This design was run with modified .lib files in place of the original ASAP7 PDK's. Gate delays, capacitances and power were changed (see the excerpt below), so these are not the results of the original ASAP7. The PDK's .lef, .gds and wire RC files are unchanged.

### src/rtl/cpu_pkg.sv
// Shared CPU definitions: bus widths, reset PC and the fetch FSM state encoding.
// The decoder imports the same width constants so jmp_addr and pc always agree.
package cpu_pkg;

    localparam int ADDR_W = 9;
    localparam int DATA_W = 8;
    localparam logic [ADDR_W-1:0] RESET_PC = 9'h000;

    typedef enum logic [2:0] {
        F0    = 3'd0,
        F1    = 3'd1,
        F2    = 3'd2,
        F3    = 3'd3,
        ISSUE = 3'd4,
        WAIT  = 3'd5,
        HALT  = 3'd6
    } fetch_state_e;

endpackage

### src/rtl/instr_fetch_if.sv
// Fetch-side bus: ROM read port, instruction hand-off to the decoder and fetch status.
// master = instr_fetch, slave = ROM/decoder side.
interface instr_fetch_if;
    import cpu_pkg::*;

    // ROM: rom_data returns the word at rom_addr one clock after it is presented.
    logic              rom_rd_en;
    logic [ADDR_W-1:0] rom_addr;
    logic [DATA_W-1:0] rom_data;

    // Handshake: cmd_start is a one-cycle pulse marking instr_byte/operand1/operand2/pc
    // valid; they stay stable until the decoder answers with a one-cycle instr_done
    // (sampled only while waiting), which also qualifies instr_size/jmp_en/jmp_addr/pc_hlt.
    logic [DATA_W-1:0] instr_byte;
    logic [DATA_W-1:0] operand1;
    logic [DATA_W-1:0] operand2;
    logic              cmd_start;
    logic              instr_done;
    logic [1:0]        instr_size;
    logic              jmp_en;
    logic [ADDR_W-1:0] jmp_addr;
    logic              pc_hlt;

    logic [ADDR_W-1:0] pc;
    logic              halted;
    logic              wdog_fault;
    fetch_state_e      dbg_state;

    modport master (
        output rom_rd_en, rom_addr, instr_byte, operand1, operand2, cmd_start,
               pc, halted, wdog_fault, dbg_state,
        input  rom_data, instr_done, instr_size, jmp_en, jmp_addr, pc_hlt
    );

    modport slave (
        input  rom_rd_en, rom_addr, instr_byte, operand1, operand2, cmd_start,
               pc, halted, wdog_fault, dbg_state,
        output rom_data, instr_done, instr_size, jmp_en, jmp_addr, pc_hlt
    );

endinterface

### src/rtl/instr_fetch.sv
// Instruction fetch: owns the PC, reads opcode + two operands from the ROM and hands
// them to the decoder. Optional WAIT watchdog enabled by defining FETCH_WDOG_EN.
module instr_fetch #(
    parameter logic [cpu_pkg::ADDR_W-1:0] RESET_PC = cpu_pkg::RESET_PC
`ifdef FETCH_WDOG_EN
    ,
    parameter int WDOG_CYC = 64
`endif
) (
    input  logic          clk,
    input  logic          sys_rst,
    instr_fetch_if.master bus
);
    import cpu_pkg::*;

    localparam logic [ADDR_W-1:0] ONE = ADDR_W'(1);
    localparam logic [ADDR_W-1:0] TWO = ADDR_W'(2);

    fetch_state_e      r_state, w_state;
    logic [ADDR_W-1:0] r_pc, w_pc;
    logic              r_rd_en, w_rd_en;
    logic [ADDR_W-1:0] r_addr, w_addr;
    logic [DATA_W-1:0] r_instr, w_instr;
    logic [DATA_W-1:0] r_op1, w_op1;
    logic [DATA_W-1:0] r_op2, w_op2;
    logic              r_cmd, w_cmd;
    logic              r_halted, w_halted;
    logic [ADDR_W-1:0] w_step;
    logic [ADDR_W-1:0] w_target;

`ifdef FETCH_WDOG_EN
    localparam int CNT_W = $clog2(WDOG_CYC + 1);
    logic [CNT_W-1:0] r_wcnt, w_wcnt;
    logic             r_wdog, w_wdog;
`endif

    always_ff @(posedge clk or posedge sys_rst) begin
        if (sys_rst) begin
            r_state  <= F0;
            r_pc     <= RESET_PC;
            r_rd_en  <= 1'b0;
            r_addr   <= RESET_PC;
            r_instr  <= '0;
            r_op1    <= '0;
            r_op2    <= '0;
            r_cmd    <= 1'b0;
            r_halted <= 1'b0;
`ifdef FETCH_WDOG_EN
            r_wcnt   <= '0;
            r_wdog   <= 1'b0;
`endif
        end else begin
            r_state  <= w_state;
            r_pc     <= w_pc;
            r_rd_en  <= w_rd_en;
            r_addr   <= w_addr;
            r_instr  <= w_instr;
            r_op1    <= w_op1;
            r_op2    <= w_op2;
            r_cmd    <= w_cmd;
            r_halted <= w_halted;
`ifdef FETCH_WDOG_EN
            r_wcnt   <= w_wcnt;
            r_wdog   <= w_wdog;
`endif
        end
    end

    // Outputs are registered on entry to a state, so each read address is already on
    // the bus during the state that issues it and the data is captured one state later.
    always_comb begin
        w_state  = r_state;
        w_pc     = r_pc;
        w_rd_en  = r_rd_en;
        w_addr   = r_addr;
        w_instr  = r_instr;
        w_op1    = r_op1;
        w_op2    = r_op2;
        w_cmd    = 1'b0;
        w_halted = r_halted;
        w_step   = (bus.instr_size == 2'd0) ? ONE : ADDR_W'(bus.instr_size);
        w_target = bus.jmp_en ? bus.jmp_addr : r_pc + w_step;
`ifdef FETCH_WDOG_EN
        w_wcnt   = r_wcnt;
        w_wdog   = r_wdog;
`endif
        case (r_state)
            F0: begin
                w_rd_en = 1'b1;
                w_addr  = r_pc + ONE;
                w_state = F1;
            end
            F1: begin
                w_instr = bus.rom_data;
                w_addr  = r_pc + TWO;
                w_state = F2;
            end
            F2: begin
                w_op1   = bus.rom_data;
                w_rd_en = 1'b0;
                w_state = F3;
            end
            F3: begin
                w_op2   = bus.rom_data;
                w_cmd   = 1'b1;
                w_state = ISSUE;
            end
            ISSUE: begin
`ifdef FETCH_WDOG_EN
                w_wcnt  = '0;
`endif
                w_state = WAIT;
            end
            WAIT: begin
`ifdef FETCH_WDOG_EN
                w_wcnt = r_wcnt + CNT_W'(1);
`endif
                if (bus.instr_done) begin
                    if (bus.pc_hlt) begin
                        w_halted = 1'b1;
                        w_state  = HALT;
                    end else begin
                        w_pc    = w_target;
                        w_addr  = w_target;
                        w_rd_en = 1'b1;
                        w_state = F0;
                    end
`ifdef FETCH_WDOG_EN
                end else if (r_wcnt == CNT_W'(WDOG_CYC - 1)) begin
                    w_wdog   = 1'b1;
                    w_halted = 1'b1;
                    w_state  = HALT;
`endif
                end
            end
            HALT: begin
                w_state = HALT;
            end
            default: begin
                w_state = F0;
            end
        endcase
    end

    assign bus.rom_rd_en  = r_rd_en;
    assign bus.rom_addr   = r_addr;
    assign bus.instr_byte = r_instr;
    assign bus.operand1   = r_op1;
    assign bus.operand2   = r_op2;
    assign bus.cmd_start  = r_cmd;
    assign bus.pc         = r_pc;
    assign bus.halted     = r_halted;
    assign bus.dbg_state  = r_state;
`ifdef FETCH_WDOG_EN
    assign bus.wdog_fault = r_wdog;
`else
    assign bus.wdog_fault = 1'b0;
`endif

endmodule

### src/flat_wrapper.sv
// flat-port wrapper written by rule: the top's interface ports become plain ports
module instr_fetch_flat import cpu_pkg::*;
#(
    parameter logic [cpu_pkg::ADDR_W-1:0] RESET_PC = cpu_pkg::RESET_PC

)
  (clk, sys_rst, bus_rom_rd_en, bus_rom_addr, bus_instr_byte, bus_operand1, bus_operand2, bus_cmd_start, bus_pc, bus_halted, bus_wdog_fault, bus_dbg_state, bus_rom_data, bus_instr_done, bus_instr_size, bus_jmp_en, bus_jmp_addr, bus_pc_hlt);
  instr_fetch_if bus_i ();
  input  logic clk;
  input  logic sys_rst;
  output wire logic [$bits(bus_i.rom_rd_en)-1:0] bus_rom_rd_en;
  output wire logic [$bits(bus_i.rom_addr)-1:0] bus_rom_addr;
  output wire logic [$bits(bus_i.instr_byte)-1:0] bus_instr_byte;
  output wire logic [$bits(bus_i.operand1)-1:0] bus_operand1;
  output wire logic [$bits(bus_i.operand2)-1:0] bus_operand2;
  output wire logic [$bits(bus_i.cmd_start)-1:0] bus_cmd_start;
  output wire logic [$bits(bus_i.pc)-1:0] bus_pc;
  output wire logic [$bits(bus_i.halted)-1:0] bus_halted;
  output wire logic [$bits(bus_i.wdog_fault)-1:0] bus_wdog_fault;
  output wire logic [$bits(bus_i.dbg_state)-1:0] bus_dbg_state;
  input wire logic [$bits(bus_i.rom_data)-1:0] bus_rom_data;
  input wire logic [$bits(bus_i.instr_done)-1:0] bus_instr_done;
  input wire logic [$bits(bus_i.instr_size)-1:0] bus_instr_size;
  input wire logic [$bits(bus_i.jmp_en)-1:0] bus_jmp_en;
  input wire logic [$bits(bus_i.jmp_addr)-1:0] bus_jmp_addr;
  input wire logic [$bits(bus_i.pc_hlt)-1:0] bus_pc_hlt;
  assign bus_rom_rd_en = bus_i.rom_rd_en;
  assign bus_rom_addr = bus_i.rom_addr;
  assign bus_instr_byte = bus_i.instr_byte;
  assign bus_operand1 = bus_i.operand1;
  assign bus_operand2 = bus_i.operand2;
  assign bus_cmd_start = bus_i.cmd_start;
  assign bus_pc = bus_i.pc;
  assign bus_halted = bus_i.halted;
  assign bus_wdog_fault = bus_i.wdog_fault;
  assign bus_dbg_state = bus_i.dbg_state;
  assign bus_i.rom_data = bus_rom_data;
  assign bus_i.instr_done = bus_instr_done;
  assign bus_i.instr_size = bus_instr_size;
  assign bus_i.jmp_en = bus_jmp_en;
  assign bus_i.jmp_addr = bus_jmp_addr;
  assign bus_i.pc_hlt = bus_pc_hlt;
  instr_fetch #(.RESET_PC(RESET_PC)) u_core (.clk(clk), .sys_rst(sys_rst), .bus(bus_i));
endmodule
### config.mk
export PLATFORM = asap7
export DESIGN_NAME = instr_fetch_flat
export DESIGN_NICKNAME = d
export VERILOG_FILES = /design/src/rtl/cpu_pkg.sv /design/src/rtl/instr_fetch_if.sv /design/src/rtl/instr_fetch.sv /design/src/flat_wrapper.sv
export SDC_FILE = /design/constraint.sdc
export NUM_CORES = 1
export LEC_CHECK = 0
export BUFFER_PORTS_ARGS = -buffer_cell BUFx3_ASAP7_75t_R
export CELL_PAD_IN_SITES_DETAIL_PLACEMENT = 1
export CELL_PAD_IN_SITES_GLOBAL_PLACEMENT = 1
export CORE_ASPECT_RATIO = 2
export CORE_MARGIN = 2
export CORE_UTILIZATION = 42
export CORNER = TC
export CTS_CLUSTER_DIAMETER = 50
export CTS_CLUSTER_SIZE = 30
export DETAILED_ROUTE_END_ITERATION = 8
export PLACE_DENSITY_LB_ADDON = 0.08
export REMOVE_ABC_BUFFERS = 1
export SLEW_MARGIN = 15
export SYNTH_ARGS = -nofsm -noshare
export SYNTH_HDL_FRONTEND = slang
export SYNTH_SLANG_ARGS = --single-unit
export TC_NLDM_LIB_FILES = /design/modified/asap7sc7p5t_AO_RVT_TT_nldm_211120.lib /design/modified/asap7sc7p5t_INVBUF_RVT_TT_nldm_220122.lib /design/modified/asap7sc7p5t_OA_RVT_TT_nldm_211120.lib /design/modified/asap7sc7p5t_SIMPLE_RVT_TT_nldm_211120.lib /design/modified/asap7sc7p5t_SEQ_RVT_TT_nldm_220123.lib
### constraint.sdc
# times in ps, capacitances in fF
create_clock -name clk -period 490 [get_ports clk]
set_clock_uncertainty 10 [all_clocks]
set_input_delay 0 -clock clk [delete_from_list [all_inputs] [get_ports clk]]
set_output_delay 0 -clock clk [all_outputs]
set_load 10 [all_outputs]
### asap7_excerpts/config.mk
# Excerpt of asap7/config.mk
# The design's config.mk overrides what is set with ?=.
export DONT_USE_CELLS          = *x1p*_ASAP7* *xp*_ASAP7*
export DONT_USE_CELLS          += SDF* ICG*
export IO_PLACER_H             ?= M4
export IO_PLACER_V             ?= M5
export PLACE_DENSITY ?= 0.60
export MIN_ROUTING_LAYER       ?= M2
export MIN_CLK_ROUTING_LAYER   ?= M4
export MAX_ROUTING_LAYER       ?= M7
### asap7_excerpts/tech.lef
# Excerpt of asap7/lef/asap7_tech_1x_201209.lef
LAYER M2
  TYPE ROUTING ;
  DIRECTION HORIZONTAL ;
  WIDTH 0.018 ;
  PITCH 0.045 0.036 ;
END M2
LAYER M3
  TYPE ROUTING ;
  DIRECTION VERTICAL ;
  PITCH 0.036 ;
  WIDTH 0.018 ;
END M3
LAYER M4
  TYPE ROUTING ;
  DIRECTION HORIZONTAL ;
  PITCH 0.048 ;
  WIDTH 0.024 ;
END M4
LAYER M5
  TYPE ROUTING ;
  DIRECTION VERTICAL ;
  PITCH 0.048 ;
  WIDTH 0.024 ;
END M5
LAYER M6
  TYPE ROUTING ;
  DIRECTION HORIZONTAL ;
  PITCH 0.064 ;
  WIDTH 0.032 ;
END M6
LAYER M7
  TYPE ROUTING ;
  DIRECTION VERTICAL ;
  PITCH 0.064 ;
  WIDTH 0.032 ;
  TYPE ROUTING ;
  DIRECTION VERTICAL ;
END M7
# Excerpt of asap7/lef/asap7sc7p5t_28_R_1x_220121a.lef
SITE asap7sc7p5t
  CLASS CORE ;
  SIZE 0.054 BY 0.270 ;
END asap7sc7p5t
### asap7_excerpts/setRC.tcl
# Excerpt of asap7/setRC.tcl
# Resistance in kohm and capacitance in fF, per um of wire. Final timing uses extracted values instead.
set_layer_rc -layer M2 -resistance 4.62311E-02 -capacitance 1.84542E-01
set_layer_rc -layer M3 -resistance 3.63251E-02 -capacitance 1.53955E-01
set_layer_rc -layer M4 -resistance 2.03083E-02 -capacitance 1.89434E-01
set_layer_rc -layer M5 -resistance 1.93005E-02 -capacitance 1.71593E-01
set_layer_rc -layer M6 -resistance 1.18619E-02 -capacitance 1.76146E-01
set_layer_rc -layer M7 -resistance 1.25311E-02 -capacitance 1.47030E-01
set_wire_rc -signal -resistance 3.23151E-02 -capacitance 1.73323E-01
set_wire_rc -clock -resistance 5.13971E-02 -capacitance 1.44549E-01
### asap7_excerpts/modified/cells.lib
/* Modified .lib (not the original ASAP7 values) */
/* Excerpt of the modified library that the flow read. It holds, for a selection of cell families,
   the type with the most total area after synthesis (run 1). Some cells of the worst setup path
   after synthesis (run 1) are included. Delay tables are given for some arcs of that path, cut to
   the rows and columns near its slews and loads. Where several tables fit an arc's edges, the
   slowest sets its delay; tables that set no delay on this path are left out. The other tables are
   samples, cut to their first index points. All files have the units and conditions of the first.
   Everything else is left out. */
/* /design/modified/asap7sc7p5t_AO_RVT_TT_nldm_211120.lib (modified) */
library (asap7sc7p5t_AO_RVT_TT_nldm_211120) {
  delay_model : table_lookup;
  capacitive_load_unit (1,ff);
  leakage_power_unit : "1pW";
  time_unit : "1ps";
  voltage_unit : "1V";
  input_threshold_pct_fall : 50;
  input_threshold_pct_rise : 50;
  nom_voltage : 0.7;
  output_threshold_pct_fall : 50;
  output_threshold_pct_rise : 50;
  slew_lower_threshold_pct_fall : 10;
  slew_lower_threshold_pct_rise : 10;
  slew_upper_threshold_pct_fall : 90;
  slew_upper_threshold_pct_rise : 90;
  lu_table_template (delay_template_7x7_x1) {
    variable_1 : input_net_transition;
    variable_2 : total_output_net_capacitance;
  }
  cell (AO21x1_ASAP7_75t_R) {
    area : 0.08748;
    leakage_power () {
      value : 155.306;
    }
    pin (Y) {
      direction : output;
      function : "(A1 * A2) + (B)";
    }
    pin (A1) {
      direction : input;
      capacitance : 0.639429;
    }
    pin (A2) {
      direction : input;
      capacitance : 0.655523;
    }
    pin (B) {
      direction : input;
      capacitance : 0.656348;
    }
  }
  cell (AO221x1_ASAP7_75t_R) {
    area : 0.1458;
    pin (Y) {
      direction : output;
      function : "(A1 * A2) + (B1 * B2) + (C)";
      timing () {
        related_pin : "B1";
        timing_sense : positive_unate;
        timing_type : combinational;
        when : "(A1 * !A2 * B2 * !C)";
        cell_fall (delay_template_7x7_x1) {
          index_1 ("10, 20");
          index_2 ("0.72, 1.44");
          values ( \
            "28.4203, 32.0376", \
            "31.1114, 34.7247" \
          );
        }
      }
    }
    pin (A1) {
      direction : input;
      capacitance : 0.542696;
    }
    pin (A2) {
      direction : input;
      capacitance : 0.503247;
    }
    pin (B1) {
      direction : input;
      capacitance : 0.595511;
    }
    pin (B2) {
      direction : input;
      capacitance : 0.557697;
    }
    pin (C) {
      direction : input;
      capacitance : 0.553907;
    }
  }
}
/* /design/modified/asap7sc7p5t_INVBUF_RVT_TT_nldm_220122.lib (modified) */
library (asap7sc7p5t_INVBUF_RVT_TT_nldm_211120) {
  lu_table_template (delay_template_7x7_x1) {
    variable_1 : input_net_transition;
    variable_2 : total_output_net_capacitance;
  }
  power_lut_template (power_template_7x7_x1) {
    variable_1 : input_transition_time;
    variable_2 : total_output_net_capacitance;
  }
  cell (BUFx3_ASAP7_75t_R) {
    area : 0.08748;
    pin (Y) {
      direction : output;
      function : "A";
      timing () {
        related_pin : "A";
        timing_sense : positive_unate;
        timing_type : combinational;
        cell_fall (delay_template_7x7_x1) {
          index_1 ("10, 20, 40");
          index_2 ("1.44, 2.88");
          values ( \
            "28.2327, 31.6723", \
            "33.9147, 37.3241", \
            "43.472, 47.0587" \
          );
        }
      }
    }
    pin (A) {
      direction : input;
      capacitance : 0.705141;
    }
  }
  cell (BUFx6f_ASAP7_75t_R) {
    area : 0.1458;
    leakage_power () {
      value : 708.041;
    }
    pin (Y) {
      direction : output;
      function : "A";
    }
    pin (A) {
      direction : input;
      capacitance : 1.34721;
    }
  }
  cell (INVx1_ASAP7_75t_R) {
    area : 0.04374;
    leakage_power () {
      value : 50.1356;
    }
    pin (Y) {
      direction : output;
      function : "!A";
      timing () {
        related_pin : "A";
        timing_sense : negative_unate;
        timing_type : combinational;
        cell_rise (delay_template_7x7_x1) {
          index_1 ("40, 80");
          index_2 ("5.76, 11.52, 23.04");
          values ( \
            "48.7535, 76.2659, 131.514", \
            "66.2699, 95.1029, 150.097" \
          );
        }
      }
      internal_power () {
        related_pin : "A";
        rise_power (power_template_7x7_x1) {
          index_1 ("5, 10");
          index_2 ("0.72, 1.44, 2.88");
          values ( \
            "0.0826717, 0.0848348, 0.0862961", \
            "0.0790412, 0.0810818, 0.0817068" \
          );
        }
      }
    }
    pin (A) {
      direction : input;
      capacitance : 0.533138;
    }
  }
}
/* /design/modified/asap7sc7p5t_OA_RVT_TT_nldm_211120.lib (modified) */
library (asap7sc7p5t_OA_RVT_TT_nldm_211120) {
  lu_table_template (delay_template_7x7_x1) {
    variable_1 : input_net_transition;
    variable_2 : total_output_net_capacitance;
  }
  power_lut_template (power_template_7x7_x1) {
    variable_1 : input_transition_time;
    variable_2 : total_output_net_capacitance;
  }
  cell (OA21x2_ASAP7_75t_R) {
    area : 0.10206;
    leakage_power () {
      value : 215.165;
    }
    pin (Y) {
      direction : output;
      function : "(A1 * B) + (A2 * B)";
      internal_power () {
        related_pin : "B";
        when : "(!A1 * A2)";
        rise_power (power_template_7x7_x1) {
          index_1 ("5, 10, 20");
          index_2 ("1.44, 2.88");
          values ( \
            "0.157901, 0.165532", \
            "0.154535, 0.161936", \
            "0.150731, 0.154157" \
          );
        }
      }
    }
    pin (A1) {
      direction : input;
      capacitance : 0.427107;
    }
    pin (A2) {
      direction : input;
      capacitance : 0.450366;
    }
    pin (B) {
      direction : input;
      capacitance : 0.440944;
    }
  }
  cell (OA22x2_ASAP7_75t_R) {
    area : 0.1458;
    pin (Y) {
      direction : output;
      function : "(A1 * B1) + (A1 * B2) + (A2 * B1) + (A2 * B2)";
      timing () {
        related_pin : "B2";
        timing_sense : positive_unate;
        timing_type : combinational;
        when : "(A1 * !A2 * !B1)";
        cell_fall (delay_template_7x7_x1) {
          index_1 ("5, 10, 20");
          index_2 ("1.44, 2.88");
          values ( \
            "32.2476, 36.8198", \
            "34.1257, 38.6926", \
            "38.074, 42.6311" \
          );
        }
      }
    }
    pin (A1) {
      direction : input;
      capacitance : 0.421371;
    }
    pin (A2) {
      direction : input;
      capacitance : 0.451115;
    }
    pin (B1) {
      direction : input;
      capacitance : 0.385117;
    }
    pin (B2) {
      direction : input;
      capacitance : 0.427087;
    }
  }
}
/* /design/modified/asap7sc7p5t_SIMPLE_RVT_TT_nldm_211120.lib (modified) */
library (asap7sc7p5t_SIMPLE_RVT_TT_nldm_211120) {
  lu_table_template (delay_template_7x7_x1) {
    variable_1 : input_net_transition;
    variable_2 : total_output_net_capacitance;
  }
  cell (AND2x2_ASAP7_75t_R) {
    area : 0.08748;
    leakage_power () {
      value : 172.254;
    }
    pin (Y) {
      direction : output;
      function : "(A * B)";
      timing () {
        related_pin : "A";
        timing_sense : positive_unate;
        timing_type : combinational;
        cell_rise (delay_template_7x7_x1) {
          index_1 ("5, 10");
          index_2 ("1.44, 2.88, 5.76");
          values ( \
            "30.021, 35.5569, 45.1749", \
            "31.8924, 37.4116, 47.0666" \
          );
        }
      }
    }
    pin (A) {
      direction : input;
      capacitance : 0.396327;
    }
    pin (B) {
      direction : input;
      capacitance : 0.431584;
    }
  }
  cell (FAx1_ASAP7_75t_R) {
    area : 0.20412;
    leakage_power () {
      value : 265.236;
    }
    pin (CON) {
      direction : output;
      function : "(!A * !B) + (!A * !CI) + (!B * !CI)";
      timing () {
        related_pin : "B";
        timing_sense : negative_unate;
        timing_type : combinational;
        when : "(A * !CI)";
        cell_fall (delay_template_7x7_x1) {
          index_1 ("80, 160");
          index_2 ("2.88, 5.76, 11.52");
          values ( \
            "86.8575, 117.476, 172.748", \
            "114.191, 154.128, 217.232" \
          );
        }
      }
    }
    pin (SN) {
      direction : output;
      function : "(A * B * !CI) + (A * !B * CI) + (!A * B * CI) + (!A * !B * !CI)";
    }
    pin (A) {
      direction : input;
      capacitance : 1.99139;
    }
    pin (B) {
      direction : input;
      capacitance : 2.17641;
    }
    pin (CI) {
      direction : input;
      capacitance : 1.62896;
    }
  }
  cell (NAND2x1_ASAP7_75t_R) {
    area : 0.08748;
    leakage_power () {
      value : 104.921;
    }
    pin (Y) {
      direction : output;
      function : "(!A) + (!B)";
      timing () {
        related_pin : "A";
        timing_sense : negative_unate;
        timing_type : combinational;
        cell_rise (delay_template_7x7_x1) {
          index_1 ("5, 10, 20");
          index_2 ("0.72, 1.44, 2.88");
          values ( \
            "12.7638, 16.4098, 23.521", \
            "14.8738, 18.6394, 25.7269", \
            "19.3734, 23.068, 30.2434" \
          );
        }
      }
    }
    pin (A) {
      direction : input;
      capacitance : 1.04959;
    }
    pin (B) {
      direction : input;
      capacitance : 1.04975;
    }
  }
  cell (NOR2x1_ASAP7_75t_R) {
    area : 0.08748;
    leakage_power () {
      value : 132.121;
    }
    pin (Y) {
      direction : output;
      function : "(!A * !B)";
      timing () {
        related_pin : "A";
        timing_sense : negative_unate;
        timing_type : combinational;
        cell_rise (delay_template_7x7_x1) {
          index_1 ("20, 40, 80");
          index_2 ("0.72, 1.44");
          values ( \
            "24.5283, 30.3878", \
            "30.4562, 37.5146", \
            "37.9477, 47.3067" \
          );
        }
      }
    }
    pin (A) {
      direction : input;
      capacitance : 0.821115;
    }
    pin (B) {
      direction : input;
      capacitance : 0.834088;
    }
  }
  cell (OR2x2_ASAP7_75t_R) {
    area : 0.08748;
    leakage_power () {
      value : 160.699;
    }
    pin (Y) {
      direction : output;
      function : "(A) + (B)";
    }
    pin (A) {
      direction : input;
      capacitance : 0.496583;
    }
    pin (B) {
      direction : input;
      capacitance : 0.510349;
    }
  }
  cell (OR3x1_ASAP7_75t_R) {
    area : 0.08748;
    pin (Y) {
      direction : output;
      function : "(A) + (B) + (C)";
      timing () {
        related_pin : "C";
        timing_sense : positive_unate;
        timing_type : combinational;
        cell_fall (delay_template_7x7_x1) {
          index_1 ("80, 160");
          index_2 ("0.72, 1.44, 2.88");
          values ( \
            "44.9467, 49.1818, 56.0964", \
            "53.7008, 58.2286, 65.5252" \
          );
        }
      }
    }
    pin (A) {
      direction : input;
      capacitance : 0.579679;
    }
    pin (B) {
      direction : input;
      capacitance : 0.542001;
    }
    pin (C) {
      direction : input;
      capacitance : 0.542281;
    }
  }
  cell (TIEHIx1_ASAP7_75t_R) {
    area : 0.04374;
    leakage_power () {
      value : 0.815455;
    }
    pin (H) {
      direction : output;
      function : "1";
    }
  }
  cell (XNOR2x2_ASAP7_75t_R) {
    area : 0.16038;
    leakage_power () {
      value : 283.844;
    }
    pin (Y) {
      direction : output;
      function : "(A * B) + (!A * !B)";
      timing () {
        related_pin : "B";
        timing_sense : negative_unate;
        timing_type : combinational;
        when : "!A";
        cell_fall (delay_template_7x7_x1) {
          index_1 ("20, 40");
          index_2 ("1.44, 2.88");
          values ( \
            "55.8278, 61.1492", \
            "61.5562, 66.8706" \
          );
        }
      }
    }
    pin (A) {
      direction : input;
      capacitance : 0.787851;
    }
    pin (B) {
      direction : input;
      capacitance : 0.761682;
    }
  }
}
/* /design/modified/asap7sc7p5t_SEQ_RVT_TT_nldm_220123.lib (modified) */
library (asap7sc7p5t_SEQ_RVT_TT_nldm_220123) {
  lu_table_template (delay_template_7x7) {
    variable_1 : input_net_transition;
    variable_2 : total_output_net_capacitance;
  }
  power_lut_template (passive_power_template_7x1) {
    variable_1 : input_transition_time;
  }
  cell (DFFASRHQNx1_ASAP7_75t_R) {
    area : 0.37908;
    leakage_power () {
      value : 320.296;
    }
    pin (QN) {
      direction : output;
      function : "IQN";
      timing () {
        related_pin : "CLK";
        timing_sense : non_unate;
        timing_type : rising_edge;
        cell_fall (delay_template_7x7) {
          index_1 ("5, 10, 20");
          index_2 ("1.44, 2.88, 5.76, 11.52");
          values ( \
            "60.4583, 69.9047, 83.8711, 106.35", \
            "62.2522, 71.7032, 85.6695, 108.154", \
            "65.7456, 75.1984, 89.1672, 111.653" \
          );
        }
      }
    }
    pin (CLK) {
      direction : input;
      capacitance : 0.421238;
      internal_power () {
        when : "(!D * !RESETN * !SETN * !QN)";
        rise_power (passive_power_template_7x1) {
          index_1 ("5, 10");
          values ( \
            "0.168219, 0.166388" \
          );
        }
      }
    }
    pin (D) {
      direction : input;
      capacitance : 0.511128;
    }
    pin (RESETN) {
      direction : input;
      capacitance : 0.673209;
    }
    pin (SETN) {
      direction : input;
      capacitance : 0.9823;
    }
    ff (IQN,IQNN) {
      clear : "!SETN";
      clocked_on : "CLK";
      next_state : "!D";
      preset : "!RESETN";
    }
  }
}
Results with the modified .lib:
The excerpt's cells in the synthesized netlist (run 1).
Cells by type: DFFASRHQNx1 (number 48, area of all instances 18.196 µm²); OA21x2 (number 42, area of all instances 4.287 µm²); INVx1 (number 53, area of all instances 2.318 µm²); NAND2x1 (number 21, area of all instances 1.837 µm²); AO21x1 (number 17, area of all instances 1.487 µm²); OR2x2 (number 16, area of all instances 1.400 µm²); AND2x2 (number 13, area of all instances 1.137 µm²); OR3x1 (number 11, area of all instances 0.962 µm²); XNOR2x2 (number 5, area of all instances 0.802 µm²); BUFx6f (number 5, area of all instances 0.729 µm²); AO221x1 (number 4, area of all instances 0.583 µm²); NOR2x1 (number 6, area of all instances 0.525 µm²); BUFx3 (number 4, area of all instances 0.350 µm²); OA22x2 (number 2, area of all instances 0.292 µm²); FAx1 (number 1, area of all instances 0.204 µm²); TIEHIx1 (number 1, area of all instances 0.044 µm²); other types (17) (number 52, area of all instances 5.570 µm²); all cells (number 301, area of all instances 40.722 µm²).

Cell delays on the worst setup path before layout (run 1). No wires, ideal clock.

Path type: register to register. Launch clock arrival: 0.0 ps.

Arcs: DFFASRHQNx1 (pins CLK->QN, edges rise->fall, input slew 0.0 ps, load capacitance 3.63 fF, cell delay 71.7 ps, output arrival 71.7 ps); INVx1 (pins A->Y, edges fall->rise, input slew 44.6 ps, load capacitance 13.06 fF, cell delay 85.8 ps, output arrival 157.5 ps); FAx1 (pins B->CON, edges rise->fall, input slew 143.5 ps, load capacitance 3.00 fF, cell delay 110.2 ps, output arrival 267.7 ps); OR3x1 (pins C->Y, edges fall->fall, input slew 128.2 ps, load capacitance 1.94 fF, cell delay 57.1 ps, output arrival 324.8 ps); NOR2x1 (pins A->Y, edges fall->rise, input slew 24.9 ps, load capacitance 1.43 fF, cell delay 32.1 ps, output arrival 356.9 ps); XNOR2x2 (pins B->Y, edges rise->fall, input slew 39.3 ps, load capacitance 1.64 fF, cell delay 62.1 ps, output arrival 419.0 ps); AO221x1 (pins B1->Y, edges fall->fall, input slew 19.0 ps, load capacitance 0.42 fF, cell delay 29.4 ps, output arrival 448.4 ps); OA22x2 (pins B2->Y, edges fall->fall, input slew 11.3 ps, load capacitance 0.71 fF, cell delay 32.3 ps, output arrival 480.7 ps); BUFx3 (pins A->Y, edges fall->fall, input slew 14.0 ps, load capacitance 0.51 fF, cell delay 28.3 ps, output arrival 509.0 ps).

Arrival time: 509.0 ps. Required time: 471.0 ps. Path slack: -38.0 ps.

Results with the modified .lib:
==> impl_metrics.csv, run 1 <==
group,metric,value,unit
floorplanning,die-area,196.5,µm²
floorplanning,fp.dieW,10.96,µm
power,pwr-share-seq,35.1,%
worst_setup_path,crit_fanout,6,
route,m2Wirelength,358,µm
route,drc_errors,0,
grt,grt_pass1_vias,3225,
synth,synth.most_common_cell,"INVx1",
floorplanning,ios,73,
placed_design,port-buffer-count,71,
cells_and_area,nNetsFinal,494,
synth,synth_top_area_cell,"DFFASRHQNx1",
route,ant_nets,0,
placed_design,dp_hpwl,802.7,µm
route,vias,3196,
worst_setup_path,path_class,"flip-flop to flip-flop",
route,wl_m3,595,µm
sta,max_freq,2119,MHz
cts,cts.sinks,48,
route,drt-total-wl,1060,µm
floorplanning,coreArea,92.58,µm²
sta,min_period,471.9,ps
cts,clkLatencyLatePin,92,ps
cells_and_area,area_delta_synth_final,35.88,%
synth,async_reset_ff_share,100.0,%
synth,yosys_warnings,1,
cells_and_area,stdcell_count,569,
cts,cts_buffers,5,
grt,grt_max_degree,49,
power,p_int,76.89,µW
floorplanning,rows,50,
placed_design,numPlacedInstances,502,
power,power_frac_comb,24.9,%
route,drt_iter0_drc,33,
cts,cts_root_buf,"BUFx4",
sta,grt_setup_unrepaired,"no",
route,avgRoutedWirePerCell,1.863,µm
synth,synth_top_cell_area_share,44.68,%
cts,cts_tree,"done",
route,dr.pass1.iters,4,
worst_hold_path,hold_path.class,"input pin to flip-flop",
cts,htreeDepth,2,
placed_design,globalplace.congestion,0.5539,
route,m4_length,69,µm
cts,clkSlewWorstSetupHoldPaths,40,ps
job,drv_cap,0,
synth,synthCells,301,
sta,drv_slew,0,
floorplanning,die_h,17.92,µm
sta,min_period_over_period,96.30,%
sta,worst_slew_pin_slew,246.2,ps
sta,whs,1.888,ps
synth,netlist_top_cells_count,"53 x INVx1, 48 x DFFASRHQNx1, 42 x OA21x2",
synth,yosys-top-cells-area,"DFFASRHQNx1 45%, OA21x2 11%, INVx1 5.7%, NAND2x1 4.5%, AO21x1 3.7%",
synth,syn-mean-instance-area,0.1353,µm²
power,p_sw_share,42.63,%
floorplanning,start_util,43.98,%
sta,finalSetupViolCount,0,
synth,synthDistinctLibCells,33,
grt,overflow,0,
power,peakVddDrop,1.353,mV
synth,synth-seq-area-share,44.68,%
power,p_leak,66.46,nW
power,p_per_area,2424,nW/µm²
power,p_sw,57.18,µW
worst_setup_path,critPathRequiredTime,553,ps
cts,cts_buffer_depth,2,
sta,slew_headroom,23.06,%
worst_setup_path,crit_path_end_kind,"flip-flop",
power,finalPower,134.1,µW
sta,hold_viol_final,0,
route,viasPerCell,5.617,
grt,grtUsageTotal,6.667,%
status,status,"complete, no violations",
synth,ys.flop_type,"DFFASRHQNx1",
worst_setup_path,crit_arrival,535,ps
worst_setup_path,startpoint_type,"flip-flop",
synth,ys_ff_latch,48,
cells_and_area,antenna_cells,0,
power,p_clk_share,40.0,%
cells_and_area,drive_gt1_share,49.04,%
grt,grt_pass1_wl,1699,µm
synth,synth_area,40.72,µm²
-- kinds of logic after synthesis --
logic type | synth area share [%]
buf+inv | 10.85
flops | 44.68
simple gates | 18.83
xor+xnor | 1.969
other cells | 0.2148
fa+ha+maj | 0.5013
compound gates | 22.95
-- state kept, by name, indices dropped and copies added, names as in the netlist --
| signal | cells |
|---|---|
| u_core.bus.cmd_start | 1 |
| u_core.bus.dbg_state | 3 |
| u_core.bus.halted | 1 |
| u_core.bus.instr_byte | 8 |
| u_core.bus.operand1 | 8 |
| u_core.bus.operand2 | 8 |
| u_core.bus.pc | 9 |
| u_core.bus.rom_addr | 9 |
| u_core.bus.rom_rd_en | 1 |
-- final timing paths --
path | slack (ps) | start | cells past startpoint | to
max in group asynchronous | 404 | sys_rst | 4 | u_core.bus.halted
setup / recovery | 18 | u_core.bus.pc[1] | 8 | u_core.bus.pc[8]
hold / removal | 2 | bus_jmp_addr[5] | 6 | u_core.bus.rom_addr[5]
setup reg to reg | 18 | u_core.bus.pc[1] | 8 | u_core.bus.pc[8]
hold reg to reg | 48 | u_core.bus.rom_addr[7] | 1 | u_core.bus.rom_addr[7]
min in group asynchronous | 11 | sys_rst | 4 | u_core.bus.pc[8]
-- metrics by stage --
step | area, µm² | util (%) | setup TNS [ps] | worst slack, ps
floorplan | 41.04 | - | -25.28 | -14.29
global placement | 50.27 | 54.30 | 0 | 50.96
detailed placement | 50.27 | 54.30 | 0 | 37.80
CTS | 55.23 | 59.65 | 0 | 10.72
global route | 55.33 | 59.76 | 0 | 4.550
finish | 55.33 | 59.76 | 0 | 18.14
-- area by class of cell --
cell class | count | area [µm²]
multi-input cells | 175 | 18.02
repair buffers | 132 | 10.69
tie cells | 49 | 2.143
well taps | 100 | 2.916
fillers | 744 | 37.25
flip-flops and latches | 48 | 18.20
clock buffers | 5 | 0.5103
inverters | 58 | 2.712
clock inverters | 2 | 0.1458
-- critical path: stages (launching register included) --
cell and delay, ps:
DFFASRHQNx1 87, INVx1 43, FAx1 86, OR3x1 62, NOR2x1 36, XNOR2x2 52
AOI211x1 20, BUFx2 42, AOI21x1 14
-- layout by cell type (no fill, tap or decap), types with 4 or more instances in the layout --
cell type and count:
AND2x2 13, AND3x1 10, AO21x1 17, AO221x1 4, BUFx2 59, BUFx3 73
BUFx4 5, DFFASRHQNx1 48, INVx1 51, INVx2 5, NAND2x1 21, NOR2x1 6
OA21x2 42, OAI21x1 4, OR2x2 16, OR3x1 11, OR4x1 7, TIEHIx1 48
XNOR2x2 5
-- metal layers --
layer,track usage [%],vias up,share of wire [%]
M1,-,1253,-
M6,0,0,0
M4,2.164,35,6.5
M7,0,-,0
M5,1.925,0,3.5
M3,15.64,108,56
M2,12.16,1800,34
-- power groups by stage --
stage          registers (mW)  clock network [mW]  logic [mW]
3_5_place_dp           0.0488                   0      0.0267
4_1_cts                0.0470              0.0540      0.0330
5_1_grt                0.0471              0.0571      0.0351
3_3_place_gp           0.0487                   0      0.0264
2_1_floorplan          0.0484                   0      0.0180
6_report               0.0470              0.0536      0.0335
-- timing repair --
action / 4_1_cts / 5_1_grt
setup buffers: 0 / 1
hold endpoints to repair: 94 / 0
hold buffers: 59 / 0
endpoints found under the setup margin: 0 / 1
gates resized for setup: 0 / 1
No activity file was read; power rests on OpenSTA's default activity.
==> inputs of run 2 (changes only) <==
==> constraint.sdc (replaced) <==
# times in ps, capacitances in fF
create_clock -name clk -period 490 [get_ports clk]
set_clock_uncertainty 10 [all_clocks]
set_input_delay 24.5 -clock clk [delete_from_list [all_inputs] [get_ports clk]]
set_output_delay 24.5 -clock clk [all_outputs]
set_load 10 [all_outputs]
Results with the modified .lib:
==> impl_metrics.csv, run 2 (synthesis gave the netlist of run 1 again) <==
group,metric,value,unit
status,status,"complete, no violations",
route,vias,3065,
power,peakVddDrop,1.295,mV
route,drc_errors,0,
cts,cts_buffer_depth,2,
sta,min_period_over_period,93.23,%
worst_setup_path,critPathRequiredTime,571,ps
grt,use_m2,11.98,%
sta,min_period,456.8,ps
sta,grt_setup_unrepaired,"no",
sta,drv_slew,0,
placed_design,dp_hpwl,802.7,µm
sta,max_freq,2189,MHz
cells_and_area,antenna_cells,0,
grt,grtUsagem4,2.002,%
worst_setup_path,crit_fanout,6,
worst_setup_path,path_class,"flip-flop to flip-flop",
worst_setup_path,ff2ff_setup_slack,33,ps
grt,grtUsageTotal,6.433,%
cts,cts_tree,"done",
route,drt_iter0_drc,23,
worst_setup_path,crit_end,"u_core.bus.rom_addr[8]",
power,p_sw,56.26,µW
worst_setup_path,crit_arrival,538,ps
floorplanning,ios,73,
floorplanning,fp.dieW,10.96,µm
cts,cts_buffers,5,
cells_and_area,final_area,53.55,µm²
floorplanning,die_h,17.92,µm
cts,clkLatencyLatePin,92,ps
worst_setup_path,r2r_cells,7,
power,power_frac_comb,23.8,%
route,dr.pass1.iters,4,
cts,clkSlewWorstSetupHoldPaths,38,ps
worst_setup_path,worstSetupStartpoint,"u_core.bus.pc[1]",
route,viasPerCell,5.665,
placed_design,globalplace.congestion,0.5539,
grt,overflow,0,
cells_and_area,nNetsFinal,466,
floorplanning,coreArea,92.58,µm²
cts,cts_root_buf,"BUFx4",
route,avgRoutedWirePerCell,1.884,µm
floorplanning,start_util,43.98,%
cts,htreeDepth,2,
sta,finalSetupViolCount,0,
grt,grt_util_m3,14.86,%
power,p_int,75.64,µW
cells_and_area,layout_commonest_cell,"BUFx3",
power,pwr-share-seq,35.6,%
job,drv_cap,0,
cells_and_area,final_cell_mix,"72 x BUFx3, 52 x INVx1, 48 x DFFASRHQNx1, 48 x TIEHIx1, 42 x OA21x2",
power,p_clk_share,40.6,%
worst_setup_path,crit_path_end_kind,"flip-flop",
sta,slew_headroom,49.49,%
worst_hold_path,hold_path.class,"input pin to flip-flop",
grt,grt_pass1_vias,3046,
grt,grt_max_degree,49,
worst_setup_path,startpoint_type,"flip-flop",
floorplanning,rows,50,
cells_and_area,area_delta_synth_final,31.51,%
floorplanning,die-area,196.5,µm²
grt,top_usage_layer,"M3",
power,p_sw_share,42.63,%
cts,cts.sinks,48,
cells_and_area,drive_gt1_share,45.58,%
placed_design,dpl-instance-area,50.27,µm²
power,p_per_area,2464,nW/µm²
sta,hold_viol_final,0,
power,p_leak,62.84,nW
sta,finalSetupTns,0,ps
sta,worst_slew_pin_slew,161.6,ps
grt,grt_pass1_wl,1639,µm
route,drt-total-wl,1019,µm
worst_setup_path,timing.rr.end,"u_core.bus.rom_addr[8]",
placed_design,port-buffer-count,71,
route,ant_nets,0,
worst_setup_path,timing.rr.start,"u_core.bus.pc[1]",
-- run 2: cell type report --
type	count	area, µm²
clock buffer	5	0.5103
clock inverter	2	0.1458
fill	717	39.03
inverter	58	2.697
multi-input combinational	175	18.02
sequential	48	18.20
tap	100	2.916
tie	49	2.143
timing repair buffer	104	8.923
-- run 2: critical path, cell delays in order (launching register included) --
cell and delay, ps:
DFFASRHQNx1 86, INVx1 46, FAx1 91, OR3x1 58, NOR2x1 36, XNOR2x2 65
AO221x1 31, OA22x2 32
-- run 2: per-stage QoR --
step,hold slack [ps],power [mW],util (%),cells,setup WS [ps]
2_1_floorplan,29.69,0.06645,-,330,-14.29
3_3_place_gp,47.03,0.07506,54.30,502,50.96
3_5_place_dp,48.38,0.07542,54.30,502,37.80
4_1_cts,0.9897,0.1312,57.21,537,33.54
5_1_grt,1.784,0.1374,57.84,541,21.24
6_report,2.505,0.1320,57.84,541,33.16
-- run 2: worst min-delay path by stage --
stage                 startpoint                       end  slack [ps]  depth (start not counted)
5_1_grt           bus_instr_done   u_core.bus.dbg_state[0]           2                          5
3_3_place_gp   u_core.bus.halted         u_core.bus.halted          47                          1
6_report          bus_instr_done   u_core.bus.dbg_state[0]           3                          5
3_5_place_dp   u_core.bus.halted         u_core.bus.halted          48                          1
4_1_cts           bus_instr_done   u_core.bus.dbg_state[0]           1                          5
2_1_floorplan    bus_rom_data[0]  u_core.bus.instr_byte[0]          30                          1
-- run 2: per-layer routing --
| layer | vias up | wire length, µm |
|---|---|---|
| M6 | 0 | 0 |
| M5 | 0 | 40 |
| M1 | 1197 | - |
| M3 | 122 | 567 |
| M2 | 1711 | 344 |
| M7 | - | 0 |
| M4 | 35 | 66 |
-- run 2: power groups by stage --
stage / Combinational [mW] / Clock [mW] / Sequential (mW)
2_1_floorplan: 0.0180 / 0 / 0.0484
3_3_place_gp: 0.0264 / 0 / 0.0487
3_5_place_dp: 0.0267 / 0 / 0.0488
4_1_cts: 0.0302 / 0.0540 / 0.0470
5_1_grt: 0.0330 / 0.0574 / 0.0471
6_report: 0.0314 / 0.0536 / 0.0469
-- run 2: repair_timing --
| action | CTS | global route |
|---|---|---|
| setup buffers | 0 | 0 |
| endpoints found under the hold margin | 85 | 7 |
| gates resized for setup | 0 | 0 |
| hold buffers | 28 | 2 |
==> inputs of run 3 (changes only) <==
--- a/config.mk
+++ b/config.mk
@@ -12,6 +12,7 @@
 export CORE_MARGIN = 2
 export CORE_UTILIZATION = 42
 export CORNER = TC
+export CTS_BUF_LIST = BUFx8_ASAP7_75t_R
 export CTS_CLUSTER_DIAMETER = 50
 export CTS_CLUSTER_SIZE = 30
 export DETAILED_ROUTE_END_ITERATION = 8
Results with the modified .lib:
==> impl_metrics.csv, run 3 (synthesis gave the netlist of run 1 again) <==
group,metric,value,unit
cts,cts_root_buf,"BUFx8",
floorplanning,ios,73,
route,drt-total-wl,1009,µm
route,wl_m3,563,µm
route,avgRoutedWirePerCell,1.897,µm
worst_setup_path,r2r_cells,7,
route,m2Wirelength,342,µm
cells_and_area,drive_gt1_share,44.44,%
power,p_int,89.58,µW
route,viasPerCell,5.679,
worst_setup_path,worstSetupStartpoint,"u_core.bus.pc[1]",
cts,cts_tree,"done",
worst_setup_path,max_stage_delay,92,ps
grt,grt_pass1_wl,1631,µm
cts,cts_buffers,5,
worst_setup_path,crit_end,"u_core.bus.rom_addr[8]",
cts,cts.sinks,48,
sta,drv_slew,0,
sta,max_freq,2190,MHz
cells_and_area,antenna_cells,0,
floorplanning,die_h,17.92,µm
power,p_sw_share,38.78,%
cts,cts_resized,0,
sta,min_period,456.6,ps
cts,cts_setup_buffers,0,
worst_setup_path,startpoint_type,"flip-flop",
sta,min_period_over_period,93.18,%
worst_setup_path,timing.rr.start,"u_core.bus.pc[1]",
route,vias,3021,
route,drt_iter0_drc,46,
power,pwr-share-seq,32.2,%
cells_and_area,area_delta_synth_final,30.79,%
cells_and_area,stdcell_count,532,
grt,grt_max_degree,49,
placed_design,dpl-instance-area,50.27,µm²
power,power_frac_comb,20.7,%
cells_and_area,final_cell_mix,"72 x BUFx3, 52 x INVx1, 48 x DFFASRHQNx1, 48 x TIEHIx1, 42 x OA21x2",
sta,grt_setup_unrepaired,"no",
floorplanning,die-area,196.5,µm²
worst_setup_path,timing.rr.end,"u_core.bus.rom_addr[8]",
floorplanning,fp.dieW,10.96,µm
worst_setup_path,critical_path.cell_chain,"INVx1 -> FAx1 -> OR3x1 -> NOR2x1 -> XNOR2x2 -> AO221x1 -> OA22x2",
placed_design,globalplace.congestion,0.5539,
floorplanning,coreArea,92.58,µm²
grt,grtUsageTotal,6.391,%
route,ant_nets,0,
cells_and_area,nNetsFinal,457,
worst_hold_path,hold_path.class,"input pin to asynchronous set/reset pin",
placed_design,numPlacedInstances,502,
worst_setup_path,cpLargestDelayFamily,"simple AND/OR/NAND/NOR gates",
sta,hold_viol_final,0,
placed_design,port-buffer-count,71,
worst_setup_path,worstSetupPathDepth,7,
worst_setup_path,path_class,"flip-flop to flip-flop",
sta,finalSetupTns,0,ps
route,dr.pass1.iters,4,
route,m4_length,67,µm
placed_design,dp_hpwl,802.7,µm
cts,ctsHoldBuffers,20,
grt,overflow,0,
cts,clkLatencyLatePin,78,ps
cts,cts_buffer_depth,2,
power,p_leak,62.69,nW
cells_and_area,utilization,57.53,%
job,drv_cap,0,
floorplanning,rows,50,
cells_and_area,layout_commonest_cell,"BUFx3",
power,p_per_area,2749,nW/µm²
worst_setup_path,ff2ff_setup_slack,33,ps
route,drc_errors,0,
worst_setup_path,cpMaxStageDelayCell,"FAx1",
floorplanning,start_util,43.98,%
sta,finalSetupViolCount,0,
worst_setup_path,critPathBufInv,1,
sta,whs,0.3871,ps
worst_setup_path,crit_fanout,6,
sta,slew_headroom,48.33,%
status,status,"complete, no violations",
power,p_sw,56.78,µW
worst_setup_path,critPathRequiredTime,554,ps
cells_and_area,final_area,53.26,µm²
worst_setup_path,crit_arrival,521,ps
sta,worst_slew_pin_slew,165.3,ps
power,p_clk_share,47.0,%
cts,clkSlewWorstSetupHoldPaths,26,ps
worst_setup_path,crit_path_end_kind,"flip-flop",
power,peakVddDrop,1.070,mV
grt,grt_pass1_vias,3039,
cts,htreeDepth,2,
run 3: per-stage QoR:
stage | worst slack (ps) | power (mW)
finish | 33.43 | 0.1464
global route | 21.73 | 0.1526
CTS | 34.97 | 0.1464
detailed placement | 37.80 | 0.07542
global placement | 50.96 | 0.07506
floorplan | -14.29 | 0.06645
run 3: power groups by stage:
stage,combinational (mW),clock (mW),sequential [mW]
2_1_floorplan,0.0180,0,0.0484
3_3_place_gp,0.0264,0,0.0487
3_5_place_dp,0.0267,0,0.0488
4_1_cts,0.0293,0.0699,0.0472
5_1_grt,0.0320,0.0733,0.0473
6_report,0.0304,0.0688,0.0472
run 3: cell type report:
type / count / area [µm²]
tap: 100 / 2.916
tie: 49 / 2.143
fill: 709 / 39.32
clock inverter: 2 / 0.1458
clock buffer: 5 / 0.8748
sequential: 48 / 18.20
multi-input combinational: 175 / 18.02
inverter: 58 / 2.697
timing repair buffer: 95 / 8.267
run 3: layer usage:
layer | vias up | track usage (%) | share of wire [%]
M7 | - | 0 | 0
M6 | 0 | 0 | 0
M5 | 0 | 1.925 | 3.7
M4 | 36 | 2.063 | 6.6
M3 | 126 | 14.80 | 56
M2 | 1680 | 11.83 | 34
M1 | 1179 | - | -
run 3: worst min-delay path by stage:
stage / startpoint / to / cells past startpoint
after floorplan: bus_rom_data[0] / u_core.bus.instr_byte[0] / 1
after global placement: u_core.bus.halted / u_core.bus.halted / 1
after detailed placement: u_core.bus.halted / u_core.bus.halted / 1
after CTS: bus_pc_hlt / u_core.bus.dbg_state[1] / 4
after global routing: sys_rst / u_core.bus.rom_addr[8] / 4
final: sys_rst / u_core.bus.rom_addr[8] / 4
run 3: tightest hold or removal path, cell delays in order:
cell,delay (ps)
BUFx2,23
BUFx2,28
BUFx3,27
INVx2,22
